File: src/rtl/if_fetch_unit.sv
// Instruction-fetch stage: owns the PC, issues word fetches over valid/ready with a pulsed
// response, and buffers instructions into IF/ID. Optional macro IF_PERF_CNT_EN adds perf counters.
module if_fetch_unit #(
    parameter logic [29:0] RESET_PC    = 30'h0000_0C00,
    parameter logic [7:0]  RSP_TIMEOUT = 8'd64
) (
    input  logic        clk,
    input  logic        rst,
    input  logic [29:0] npc,
    input  logic        pc_wr,
    input  logic        redirect,
    output logic [29:0] pc,
    output logic        imem_req_valid,
    output logic [29:0] imem_req_addr,
    input  logic        imem_req_ready,
    input  logic        imem_rsp_valid,
    input  logic [31:0] imem_rsp_data,
    input  logic        id_stall,
    output logic        ifid_valid,
    output logic [31:0] ifid_instr,
    output logic [29:0] ifid_pc,
    output logic        fetch_err
`ifdef IF_PERF_CNT_EN
    ,
    output logic [31:0] perf_fetch,
    output logic [31:0] perf_drop
`endif
);

    // state  | meaning
    // S_REQ  | request valid, waiting for the memory to accept it
    // S_WAIT | one fetch outstanding, timeout timer running
    // S_HOLD | response parked in skid because IF/ID was full and stalled
    typedef enum logic [1:0] {
        S_REQ  = 2'd0,
        S_WAIT = 2'd1,
        S_HOLD = 2'd2
    } state_t;

    state_t      r_state;
    logic        r_req_valid;
    logic [29:0] r_pc;
    logic        r_drop;
    logic [31:0] r_skid_data;
    logic        r_ifid_valid;
    logic [31:0] r_ifid_instr;
    logic [29:0] r_ifid_pc;
    logic        r_fetch_err;
    logic [7:0]  r_tmr;

    logic        w_accept;
    logic        w_consume;
    logic        w_can_load;
    logic        w_load;
    logic [31:0] w_load_data;

    assign w_accept    = r_req_valid && imem_req_ready;
    assign w_consume   = r_ifid_valid && !id_stall;
    assign w_can_load  = !r_ifid_valid || w_consume;
    assign w_load      = !redirect && w_can_load &&
                         ((r_state == S_WAIT && imem_rsp_valid && !r_drop) || r_state == S_HOLD);
    assign w_load_data = (r_state == S_HOLD) ? r_skid_data : imem_rsp_data;

    always_ff @(posedge clk) begin
        if (rst) begin
            r_state      <= S_REQ;
            r_req_valid  <= 1'b1;
            r_pc         <= RESET_PC;
            r_drop       <= 1'b0;
            r_skid_data  <= '0;
            r_ifid_valid <= 1'b0;
            r_ifid_instr <= '0;
            r_ifid_pc    <= '0;
        end else if (redirect) begin
            // Flush everything; an in-flight fetch must be swallowed when it returns.
            r_pc         <= npc;
            r_ifid_valid <= 1'b0;
            r_skid_data  <= '0;
            case (r_state)
                S_REQ: begin
                    if (w_accept) begin
                        r_state     <= S_WAIT;
                        r_req_valid <= 1'b0;
                        r_drop      <= 1'b1;
                    end
                end
                S_WAIT: begin
                    if (imem_rsp_valid) begin
                        r_state     <= S_REQ;
                        r_req_valid <= 1'b1;
                        r_drop      <= 1'b0;
                    end else begin
                        r_drop <= 1'b1;
                    end
                end
                default: begin
                    r_state     <= S_REQ;
                    r_req_valid <= 1'b1;
                    r_drop      <= 1'b0;
                end
            endcase
        end else begin
            if (w_consume) begin
                r_ifid_valid <= 1'b0;
            end
            if (w_load) begin
                r_ifid_valid <= 1'b1;
                r_ifid_instr <= w_load_data;
                r_ifid_pc    <= r_pc;
                if (pc_wr) begin
                    r_pc <= npc;
                end
            end
            case (r_state)
                S_REQ: begin
                    if (w_accept) begin
                        r_state     <= S_WAIT;
                        r_req_valid <= 1'b0;
                    end
                end
                S_WAIT: begin
                    if (imem_rsp_valid) begin
                        if (r_drop || w_can_load) begin
                            r_state     <= S_REQ;
                            r_req_valid <= 1'b1;
                            r_drop      <= 1'b0;
                        end else begin
                            r_skid_data <= imem_rsp_data;
                            r_state     <= S_HOLD;
                        end
                    end
                end
                S_HOLD: begin
                    if (w_can_load) begin
                        r_state     <= S_REQ;
                        r_req_valid <= 1'b1;
                    end
                end
                default: begin
                    r_state     <= S_REQ;
                    r_req_valid <= 1'b1;
                    r_drop      <= 1'b0;
                end
            endcase
        end
    end

    // Down-counter loaded at accept; hitting zero while still waiting flags a lost response.
    always_ff @(posedge clk) begin
        if (rst) begin
            r_tmr       <= '0;
            r_fetch_err <= 1'b0;
        end else if (w_accept) begin
            r_tmr <= RSP_TIMEOUT - 8'd1;
        end else if (r_state == S_WAIT && !imem_rsp_valid) begin
            if (r_tmr == 8'd0) begin
                r_fetch_err <= 1'b1;
            end else begin
                r_tmr <= r_tmr - 8'd1;
            end
        end
    end

`ifdef IF_PERF_CNT_EN
    logic        w_discard;
    logic [31:0] r_perf_fetch;
    logic [31:0] r_perf_drop;

    // A flushed skid entry is a response that never reached ID, so it counts as dropped.
    assign w_discard = (r_state == S_WAIT && imem_rsp_valid && (r_drop || redirect)) ||
                       (r_state == S_HOLD && redirect);

    always_ff @(posedge clk) begin
        if (rst) begin
            r_perf_fetch <= '0;
            r_perf_drop  <= '0;
        end else begin
            if (w_load) begin
                r_perf_fetch <= r_perf_fetch + 32'd1;
            end
            if (w_discard) begin
                r_perf_drop <= r_perf_drop + 32'd1;
            end
        end
    end

    assign perf_fetch = r_perf_fetch;
    assign perf_drop  = r_perf_drop;
`endif

    assign pc             = r_pc;
    assign imem_req_valid = r_req_valid;
    assign imem_req_addr  = r_pc;
    assign ifid_valid     = r_ifid_valid;
    assign ifid_instr     = r_ifid_instr;
    assign ifid_pc        = r_ifid_pc;
    assign fetch_err      = r_fetch_err;

endmodule

File: config.mk
export PLATFORM = ihp-sg13g2
export DESIGN_NAME = if_fetch_unit
export DESIGN_NICKNAME = d
export VERILOG_FILES = /design/src/rtl/if_fetch_unit.sv
export SDC_FILE = /design/constraint.sdc
export NUM_CORES = 1
export LEC_CHECK = 0
export BUFFER_PORTS_ARGS = -buffer_cell sg13g2_buf_2
export CORE_ASPECT_RATIO = 1.75
export CORE_MARGIN = 20
export CORE_UTILIZATION = 59
export DETAILED_ROUTE_END_ITERATION = 7
export GPL_ROUTABILITY_DRIVEN = 0
export PLACE_DENSITY = 0.94
export SETUP_SLACK_MARGIN = 0.02
export SLEW_MARGIN = 20
export SYNTH_ARGS = -nofsm -noshare
export SYNTH_HDL_FRONTEND = slang
export SYNTH_SLANG_ARGS = --single-unit
File: constraint.sdc
create_clock -name clk -period 1.7 [get_ports clk]
set_input_delay 0.085 -clock clk [delete_from_list [all_inputs] [get_ports clk]]
set_output_delay 0.085 -clock clk [all_outputs]
set_load 0.03 [all_outputs]
==> results of run 1 <==
==> cells in the mapped netlist (6+ instances only) <==
master and n:
sg13g2_buf_16 8, sg13g2_or2_1 6, sg13g2_o21ai_1 40, sg13g2_a21oi_1 44, sg13g2_nor2b_1 65, sg13g2_nor3_1 40, sg13g2_buf_1 58, sg13g2_buf_8 9
sg13g2_buf_4 7, sg13g2_a21oi_2 61, sg13g2_buf_2 16, sg13g2_nand3_1 30, sg13g2_nand2_1 41, sg13g2_dfrbpq_1 138, sg13g2_nor2_1 9, sg13g2_nor3_2 31
sg13g2_nand2_2 31, sg13g2_mux2_1 62
==> layer usage <==
metal / wire length (um) / global-route usage, %
Metal5: 53 / 0
Metal4: 3181 / 1.269
Metal3: 14520 / 17.81
Metal2: 19910 / 38.34
==> path summary, 6_finish.rpt <==
kind / start / end / slack (ns) / cells after the start
worst min register to register: fetch_err$_SDFFE_PP0P_ / fetch_err$_SDFFE_PP0P_ / 0.29 / 2
worst max register to register: r_state[0]$_SDFFE_PP0P_ / imem_req_addr[12]$_SDFFE_PP0P_ / 0.09 / 7
worst min-delay path: imem_req_ready / imem_req_valid$_SDFFE_PP1P_ / 0.03 / 4
worst max-delay path: r_state[0]$_SDFFE_PP0P_ / imem_req_addr[12]$_SDFFE_PP0P_ / 0.09 / 7
==> tightest hold or removal path: cells and delay by family <==
| kind | cells | cell delay (ns) |
|---|---|---|
| AOI/OAI and AO/OA | 2 | 0.13 |
| buffers and inverters | 1 | 0.06 |
| and+or+nand+nor | 1 | 0.05 |
==> cell type report <==
type,instances,share of cell area [%]
Tie cell,138,5.438
Sequential cell,138,36.71
Inverter,4,0.1182
Clock buffer,49,8.167
Clock inverter,10,0.2956
Multi-Input combinational cell,484,30.26
Timing Repair Buffer,351,19.01
==> where the power goes <==
group,internal [mW],switching (mW)
registers,4.52,0.0681
clock network,2.81,1.25
logic,0.349,0.491
total,7.67,1.81
==> cell families (layout without fill, tap and decap cells) <==
family / count (synthesis) / count (layout) / synth area share, %
compound gates: 151 / 151 / 12.70
simple gates: 271 / 271 / 19.96
other cells: 1 / 138 / 0.05337
flops: 138 / 138 / 49.71
mux: 62 / 62 / 8.272
buf+inv: 102 / 414 / 9.300
==> state kept, by name, summed over array words and instances (netlist names) <==
name            count
ifid_instr         32
r_tmr               8
r_drop              1
ifid_valid          1
r_state             2
fetch_err           1
imem_req_valid      1
r_skid_data        32
imem_req_addr      30
ifid_pc            30
==> what timing repair did <==
action	CTS	global route
hold buffers	65	0
gates resized for setup	0	2
hold endpoints to repair	69	0
setup endpoints to repair	0	5
==> layout by cell type (no fill, tap or decap), types with 33 or more instances in the layout <==
cell type / count
sg13g2_a21oi_1: 43
sg13g2_a21oi_2: 62
sg13g2_buf_1: 85
sg13g2_buf_2: 201
sg13g2_buf_8: 33
sg13g2_dfrbpq_1: 138
sg13g2_dlygate4sd3_1: 65
sg13g2_mux2_1: 62
sg13g2_nand2_1: 41
sg13g2_nor2b_1: 65
sg13g2_nor3_1: 40
sg13g2_o21ai_1: 40
sg13g2_tiehi: 138
==> run summary, run 1 <==
The worst path needs 1.615 ns of the cycle, external delays included. The post-DP HPWL is 22200 um, and the final worst clock skew is 0.01483 ns. Die outline width: 154.8 um.

Summed over all instances, the cell type with the most area after synthesis is sg13g2_dfrbpq_1. Of the post-synthesis cell area, the dominant cell type holds 49.71%. The category of the worst setup path launch point is a register. Entering global routing, the biggest net connects 17 pins.

The classification of the worst-slack hold path was primary input to register. The tools report the post-detailed-route DRC marker count as 0. The repair_antennas step left the layout with diodes totalling 0. Cell leakage power: 442.7 nW. The core box area is 22460 um^2, and the sequential area share after synthesis is 49.71%.

The area occupied by multi-input gates came out at 5572 um^2. The final reports fail on max-fanout violations. TritonCTS built the clock tree.

Dividing the final minimum period by the clock period gives 94.98%. The type of element capturing the critical path was a register. The first TritonRoute pass finished after 4 iterations. The design draws 9.481 mW. For the count of cell types in the netlist, the log shows 32. Together, buffers and inverters on the worst path number 3. The worst slew slack as a fraction of its limit is 82.67%. The vias per cell is 6.187. The final hold violation count is 0, and the share of post-route cells with drive strength above 1 is 32.28%. The first global-routing pass estimated 56090 um of wire. Kind of critical path: register to register. For the pin with the worst max-slew slack, the measured transition is 0.4346 ns.

The final non-filler cell total was 1174. Counting every instance in the synthesized netlist gives 725. The number of max-fanout violations in the final report was 1. Number of violations of the max-capacitance limit: 0. The number of storage elements in the synthesis netlist came out at 138. The insertion delay to the later sink of the worst-skew pair is 0.38 ns, and the combined global-route utilization of all metal layers is 13.71%.

The placed instances occupy a cell area of 15790 um^2. The die outline height is 240.8 um. The commonest register cell after synthesis was sg13g2_dfrbpq_1. For the number of top-level pins, the log shows 194. The via count of the first global-routing pass is 7032.

The placed cell count was 1050; the peak per-stage delay on the critical path was 0.27 ns. The total power divided by cell area was 514.8 nW/um^2; the fill cell total of the finished layout was 669. Setup violations remaining at the end of the flow were counted as 0.

The average instance in the mapped netlist occupies 18.76 um^2. At the placement stage, the worst setup path has a slack of 0.2862 ns. Cells fill 82.01% of the core in the end. The tools report the worst endpoint required time as 1.94 ns.

For the maximum clock frequency, the log shows 619.3 MHz. Buffer type at the clock tree root: sg13g2_buf_8. The floorplan has 52 rows. Number of buffers added on ports: 193.

Wires add up to 37660 um. In the post-synthesis netlist, the biggest area contributors are sg13g2_dfrbpq_1, sg13g2_mux2_1, sg13g2_a21oi_2. Buffers inserted during clock tree synthesis total 49.

The initial utilization of the core area, before any placement, comes to 60.56%. The tools report the final critical-path setup slack as 0.08532 ns. Compared with the post-synthesis result, the final layout area differs by 35.42%. Clock-pin slew was measured on the worst setup and hold paths at 0.03 ns. The most used cell along the critical path is sg13g2_buf_1.

The run finished, with violations left. In this run the post-CTS setup repair buffer count came out at 0. On the critical path, the stage with the largest delay is an instance of sg13g2_buf_1. The post-detailed-route wirelength per cell was 32.08 um; the worst-path maximum fanout was 8. Among cell families on the critical path, the largest total delay comes from buffers and inverters. The data arrival at the endpoint of the critical path was 1.85 ns. Walking the worst path, the cells encountered are buf_1 > nor2b_1 > a21oi_2 > o21ai_1 > buf_1 > buf_2 > mux2_1.

No sink is reached through more buffers than the 3 on the longest clock path. The floorplan step defined a die boundary enclosing 37270 um^2. The logs give 1235 for the number of nets at the end of the flow and 13600 um^2 for the synthesized area. IR analysis of the VDD net gives a maximum drop of 7116 uV. The run gives 5 as the H-tree level count. The flow inserted 0 tap cells.

The tools report the number of DRC violations after detailed-routing iteration 0 as 509. The initial antenna violation count came out at 0. The total overflow left after global routing is 0. Number of warnings reported in the yosys synthesis log: 1.

Setup repair after global routing left no endpoint under its margin. The tools report the routed via count as 7264. The number of sinks driven by the clock tree was 138. Once detail routing completed, the nets flagged for antenna violations numbered 0. Hold timing on the final database bottoms out at a slack of 0.03290 ns. After routing the design area is 18420 um^2.

The tools report the summed negative setup slack over all endpoints as 0 ns. The sequential standard cell area was 6760 um^2; the max-slew violation total from the final report was 0.
(Power assumes the default switching activity.)
==> inputs of run 2 (changes only) <==
--- a/config.mk
+++ b/config.mk
@@ -5,8 +5,9 @@
 export SDC_FILE = /design/constraint.sdc
 export NUM_CORES = 1
 export LEC_CHECK = 0
+export ABC_CLOCK_PERIOD_IN_PS = 1700
 export BUFFER_PORTS_ARGS = -buffer_cell sg13g2_buf_2
-export CORE_ASPECT_RATIO = 1.75
+export CORE_ASPECT_RATIO = 0.6
 export CORE_MARGIN = 20
 export CORE_UTILIZATION = 59
 export DETAILED_ROUTE_END_ITERATION = 7
==> run 2 against run 1 <==
Net effect: the flow still finishes with violations (max-fanout violations); global-route usage down 1.9 points; wire length down 11%; clock skew down 0.0038 ns; sequential power about the same; clock power about the same; flip-flop and latch count unchanged.
==> run summary, run 2 (synthesized netlist as in run 1, its figures left out) <==
The routed layout has 6681 vias. In this run the vertical extent of the chip is 157.6 um. The final critical-path setup slack is 0.2296 ns. The number of antenna diodes in the final layout is 0.

The summed negative setup slack over all endpoints was 0 ns. Maximum buffer depth of the clock tree: 3. The critical path in this run is classified as register to register. The initial antenna violation count was 0. For the routed wire length, the log shows 33670 um. The path class of the tightest hold or removal check is primary input to register. The number of top-level pins was 194; the post-detailed-route wirelength per cell was 28.43 um. The largest single stage delay on the critical path is 0.23 ns. The area enclosed by the die boundary was 37190 um^2; the maximum clock frequency was 680.1 MHz. The floorplan step defined a core boundary enclosing 22150 um^2. Along the worst path, the maximum fanout reaches 8.

Once the floorplan was initialized, standard cells occupied 61.38% of the core. Input and output buffers added on the ports amount to 193. The Metal3 track utilization from global routing was 16.62%; the number of violations of the max-capacitance limit was 0.

The final reports fail on max-fanout violations. The logs give 6876 for the via count of the first global-routing pass and 0.3033 ns for the minimum setup slack after placement. Clock tree synthesis found a total of 138 sinks.

The die outline width came out at 236.0 um. Most used cell along the critical path: sg13g2_buf_1. The well-tap cell count came out at 0.

For the max-slew violation total from the final report, the log shows 0. Summed over all cells, the static leakage comes to 391.7 nW. The worst setup path is launched from a register.

The count of final setup violators was 0. The library cell used most frequently in the layout, excluding fill and tap cells, is sg13g2_buf_2. Buffers added to address setup during post-CTS repair amount to 0. The area growth from synthesis to layout is 36.72%. The tools report the global-route wire length before repair as 50660 um.

The clock period could shrink to 1.470 ns. TritonCTS created 49 clock buffers. Entering global routing, the biggest net connects 17 pins. The pre-antenna-repair detailed-routing pass consisted of 4 iterations. For the H-tree level count, the log shows 5. For this run, the share of the core covered by cells in the final layout is 83.92%. The flow ran to the end, but the final reports show violations.

For the final database, setup skew stands at 0.01105 ns. Global routing consumed, over all layers together, 11.85% of the routing resources. The insertion delay to the later sink of the worst-skew pair was 0.37 ns; the data arrival at the endpoint of the critical path was 1.69 ns. Global routing consumed, on the Metal4 layer, 0.4368% of the routing resources. Once detailed placement completed, the half-perimeter wirelength came to 23740 um.

IR analysis of the VDD net gives a maximum drop of 9317 uV. The run gives 0.01685 ns as the worst hold slack. The worst slew slack as a fraction of its limit was 79.52%. In the final design database the tool counted 1245 nets. Summed over all layers, the global routing overflow is 0. Leaving out fill and tap cells, the most frequent cells in the layout are sg13g2_buf_2, sg13g2_dfrbpq_1, sg13g2_tiehi. For this run, design rule violations remaining after detail routing come to 0.

Of the available clock period, the critical path in the final layout requires 86.50%. Clock-pin slew was measured on the worst setup and hold paths at 0.03 ns. For the worst endpoint required time, the log shows 1.92 ns. TritonCTS built the clock tree. The number of core rows was 30; the antenna violation net count after detailed routing was 0.

The Metal2 layer usage reported by global route is 32.39%. The layer with the highest usage is Metal2. STA classifies the critical path endpoint as a register. The tools report the buffer type at the clock tree root as sg13g2_buf_8.

Using the TritonRoute via totals, the vias-per-cell ratio works out to 5.643. The first routing iteration left 385 violations. The share of post-route cells with drive strength above 1 is 32.69%, and the transition at the pin with the smallest max-transition slack is 0.5135 ns. The total power divided by cell area is 508.0 nW/um^2.

Among all stages on the critical path, the largest delay is contributed by sg13g2_dfrbpq_1. Traced cell by cell, the critical path runs through nor2b_1 > a21oi_2 > buf_1 > buf_1 > buf_1 > o21ai_1 > a21oi_1. Setup repair after global routing left no endpoint under its margin. The final hold violation count is 0, and the number of max-fanout violations in the final report is 1.
## run 2: cell count changes in the layout (fill, tap and decap cells not counted), sizes merged
cell,delta
buf,+9
dlygate4sd3,+1
## run 2: power breakdown
part,total (mW),switching [mW],internal [mW]
combinational,0.833,0.467,0.366
clock,4.03,1.23,2.80
sequential,4.58,0.0629,4.52
total,9.44,1.76,7.69
## run 2: path summary, 6_finish.rpt
check | start | end | slack, ns | cells past startpoint
min | npc[26] | imem_req_addr[26]$_SDFFE_PP0P_ | 0.02 | 3
min reg2reg | ifid_instr[6]$_SDFFE_PP0P_ | ifid_instr[6]$_SDFFE_PP0P_ | 0.29 | 2
max reg2reg | r_state[1]$_SDFFE_PP0P_ | ifid_pc[6]$_SDFFE_PP0P_ | 0.23 | 7
max | r_state[1]$_SDFFE_PP0P_ | ifid_pc[6]$_SDFFE_PP0P_ | 0.23 | 7
## run 2: timing repair
item                                   4_1_cts  5_1_grt
endpoints found under the hold margin       67        0
gates resized for setup                      0        0
hold buffers                                66        0
## run 2: routing by layer
metal / up-vias / wire (um)
Metal4: 3 / 1352
Metal2: 3125 / 18890
Metal5: - / 36
Metal1: 3346 / -
Metal3: 207 / 13380
## run 2: critical path: cells and delay by family, from the launching register on
family	cells	cell delay, ns
flip-flops	1	0.23
AO/OA/AOI/OAI	3	0.39
AND/OR/NAND/NOR	1	0.11
buffers and inverters	3	0.59
## run 2: per-stage QoR
step / instances / power, mW / cell area [um^2]
after floorplan: 862 / 5.108 / 14590
after global placement: 1059 / 5.300 / 15960
after detailed placement: 1059 / 5.320 / 15960
after CTS: 1184 / 9.407 / 18590
after global routing: 1184 / 9.660 / 18590
final: 1184 / 9.444 / 18590
## run 2: area by class of cell
class                           count  area (um^2)
Sequential cell                   138         6760
Fill cell                         758         3562
Clock inverter                     10        54.43
Timing Repair Buffer              361         3683
Clock buffer                       49         1504
Inverter                            4        21.77
Tie cell                          138         1002
Multi-Input combinational cell    484         5567
==> inputs of run 3 (changes only) <==
--- a/config.mk
+++ b/config.mk
@@ -12,6 +12,7 @@
 export CORE_UTILIZATION = 59
 export DETAILED_ROUTE_END_ITERATION = 7
 export GPL_ROUTABILITY_DRIVEN = 0
+export HOLD_SLACK_MARGIN = 0.06
 export PLACE_DENSITY = 0.94
 export SETUP_SLACK_MARGIN = 0.02
 export SLEW_MARGIN = 20
==> run 3 against run 2 <==
Net effect: the run still ends with max-fanout violations unresolved; combinational power about the same; count of clock-buffer cells in the layout unchanged; non-clock buffer count rose by 1; clock skew hardly changed; cell area is essentially flat; global-route usage about the same; hold slack improved by 0.23 ns.
==> run summary, run 3 (synthesized netlist as in run 1, its figures left out) <==
The run gives 30 as the number of core rows. The critical path is of the register to register type. The most used cell along the critical path is sg13g2_buf_1.

Port buffering added 193 buffers. The number of violations of the max-capacitance limit is 0. At the worst endpoint, the arrival time is 1.68 ns. Layer with the highest usage: Metal2.

For this block, the routed nets add up to 33680 um of wire. TritonCTS built the clock tree. For this design the top-level I/O count stands at 194. The via count of the first global-routing pass was 6885; the post-detailed-route DRC marker count was 0.

After layout, the worst path uses 85.83% of the clock period. The peak per-stage delay on the critical path was 0.23 ns; the starting utilization of the core area was 61.38%. After detailed routing, the number of vias per cell comes to 5.651. TritonCTS created 49 clock buffers.

The first element of the critical path is r_state[1]$_SDFFE_PP0P_. The detailed router finished its first iteration with 352 violations. Global routing consumed, on the Metal3 layer, 16.60% of the routing resources. The reg-to-reg endpoint was ifid_pc[6]$_SDFFE_PP0P_. For the antenna violation net count after detailed routing, the log shows 0. The length of the first detailed-routing pass in iterations was 5. The signal on the critical path passes through nor2b_1 > a21oi_2 > buf_1 > buf_1 > buf_1 > o21ai_1 > a21oi_1. The post-CTS resize count is 0. The cell family contributing the most delay on the critical path is buffers and inverters.

The logs give 758 for the fill cell total of the finished layout and 0.4368% for the Metal4 capacity usage during global routing. Subtracting the final worst setup slack from the clock period gives 1.459 ns. The run gives 13340 um as the Metal3 routed wirelength. The transition at the pin with the smallest max-transition slack was 0.4969 ns; the number of buffer and inverter instances along the worst setup path was 3. The cell depth of the worst flop-to-flop path was 7.

In this run the deepest clock path goes through 3 buffers. The classification of the worst-slack hold path is primary input to register. The number of sinks driven by the clock tree was 138; the final hold violation count was 0.

Entering global routing, the biggest net connects 17 pins. For the number of max-fanout violations in the final report, the log shows 1. The tools report the category of the worst setup path launch point as a register. The slowest stage of the critical path belongs to the cell sg13g2_dfrbpq_1.

Leaving out fill and tap cells, the most frequent cells in the layout are sg13g2_buf_2, sg13g2_dfrbpq_1, sg13g2_tiehi. The post-detailed-route wirelength per cell was 28.42 um. The completed layout was analyzed and its total power is 9.446 mW. After routing, the total negative slack on setup checks comes to 0 ns. Setup slack on the worst reg-to-reg path comes out at 0.24 ns. For the Metal4 wire length, the log shows 1425 um. The synthesis-to-layout area growth is 36.84%, and the final worst clock skew is 0.01136 ns. Measured along the y axis, the die boundary spans 157.6 um. For the core box area, the log shows 22150 um^2. The analysis attributes to cell leakage a power of 391.0 nW. The worst hold slack is 0.2437 ns. For the worst-skew pair, the clock arrives at the later sink with an insertion delay of 0.37 ns. The total inserted antenna cells is 0, and the remaining global-route overflow is 0. Timing would allow up to 685.3 MHz. The logs give 0 for the max-slew violation total from the final report and 37190 um^2 for the area enclosed by the die boundary. The HPWL after detailed placement is 23740 um. In this run the clock root is driven by a sg13g2_buf_8. Setup repair after global routing left no endpoint under its margin.

The count of final setup violators was 0; the worst slew slack as a fraction of its limit was 80.18%. For the routed via count, the log shows 6696. The critical path depth in cells is 7, and the initial antenna violation count is 0. The final reports fail on max-fanout violations.

The library cell used most frequently in the layout, excluding fill and tap cells, is sg13g2_buf_2. The source of the worst register-to-register timing path was r_state[1]$_SDFFE_PP0P_. STA puts the critical path data required time at 1.92 ns.

The clock tree synthesis step divided the H-tree into 5 levels. Across the VDD grid, the largest voltage drop is 9324 uV. The end point of the critical path was ifid_pc[6]$_SDFFE_PP0P_.

For the number of nets at the end of the flow, the log shows 1246. The detailed router put a total of 18850 um of wire on Metal2. The run finished, with violations left. The type of element capturing the critical path was a register. The total power divided by cell area is 507.6 nW/um^2, and the well-tap cell count is 0. The logs give 32.53% for the Metal2 layer usage reported by global route and 50770 um for the global-route wire length before repair. Of all nets on the critical path, the largest fanout is 8. The CTS clock-pin slew for the worst setup and hold paths came out at 0.03 ns. The die outline width came out at 236.0 um. The post-route netlist has 32.66% of its cells at a drive strength greater than 1. Global routing used 11.88% of the available tracks.
==> run 3: worst min-delay path by stage <==
stage | startpoint | endpoint | slack [ns] | depth (start not counted)
2_1_floorplan | imem_rsp_data[2] | r_skid_data[2]$_SDFFE_PP0P_ | 0.18 | 2
3_3_place_gp | imem_rsp_data[15] | r_skid_data[15]$_SDFFE_PP0P_ | 0.26 | 3
3_5_place_dp | imem_rsp_data[20] | r_skid_data[20]$_SDFFE_PP0P_ | 0.26 | 3
4_1_cts | pc_wr | imem_req_addr[15]$_SDFFE_PP0P_ | 0.23 | 5
5_1_grt | imem_rsp_data[16] | r_skid_data[16]$_SDFFE_PP0P_ | 0.25 | 4
6_report | pc_wr | imem_req_addr[17]$_SDFFE_PP0P_ | 0.24 | 5
==> run 3: final cells by class <==
cell class | instances | area [um^2] | share of cell area (%)
clock buffers | 49 | 1504 | 8.083
clock inverters | 10 | 54.43 | 0.2925
inverters | 4 | 21.77 | 0.1170
multi-input cells | 484 | 5567 | 29.91
flip-flops and latches | 138 | 6760 | 36.33
tie cells | 138 | 1002 | 5.382
repair buffers | 362 | 3700 | 19.88
==> run 3: timing repair <==
item / in CTS / in global routing
endpoints found under the hold margin: 98 / 0
setup buffers: 0 / 0
hold buffers: 67 / 0
==> run 3: metrics by stage <==
| step | cells | setup WS [ns] | area, um^2 | utilization (%) |
|---|---|---|---|---|
| final | 1185 | 0.2409 | 18610 | 84.00 |
| after floorplan | 862 | 0.6181 | 14590 | - |
| after global routing | 1185 | 0.1598 | 18610 | 84.00 |
| after global placement | 1059 | 0.3679 | 15960 | 72.02 |
| after detailed placement | 1059 | 0.3033 | 15960 | 72.02 |
| after CTS | 1185 | 0.2835 | 18610 | 84.00 |
==> run 3: power by group <==
group | total (mW) | internal (mW) | switching (mW)
Combinational | 0.834 | 0.367 | 0.466
Sequential | 4.58 | 4.52 | 0.0621
Clock | 4.03 | 2.80 | 1.23
==> run 3: layer usage <==
metal   share of wire (%)  vias to the layer above
Metal1                  -                     3348
Metal4                4.2                       10
Metal2                 56                     3109
Metal3                 40                      229
Metal5               0.20                        -
==> run 3: worst register-to-register path: stages, from the launching register on <==
cell	delay, ns
sg13g2_dfrbpq_1	0.23
sg13g2_nor2b_1	0.11
sg13g2_a21oi_2	0.12
sg13g2_buf_1	0.21
sg13g2_buf_1	0.18
sg13g2_buf_1	0.20
sg13g2_o21ai_1	0.14
sg13g2_a21oi_1	0.13
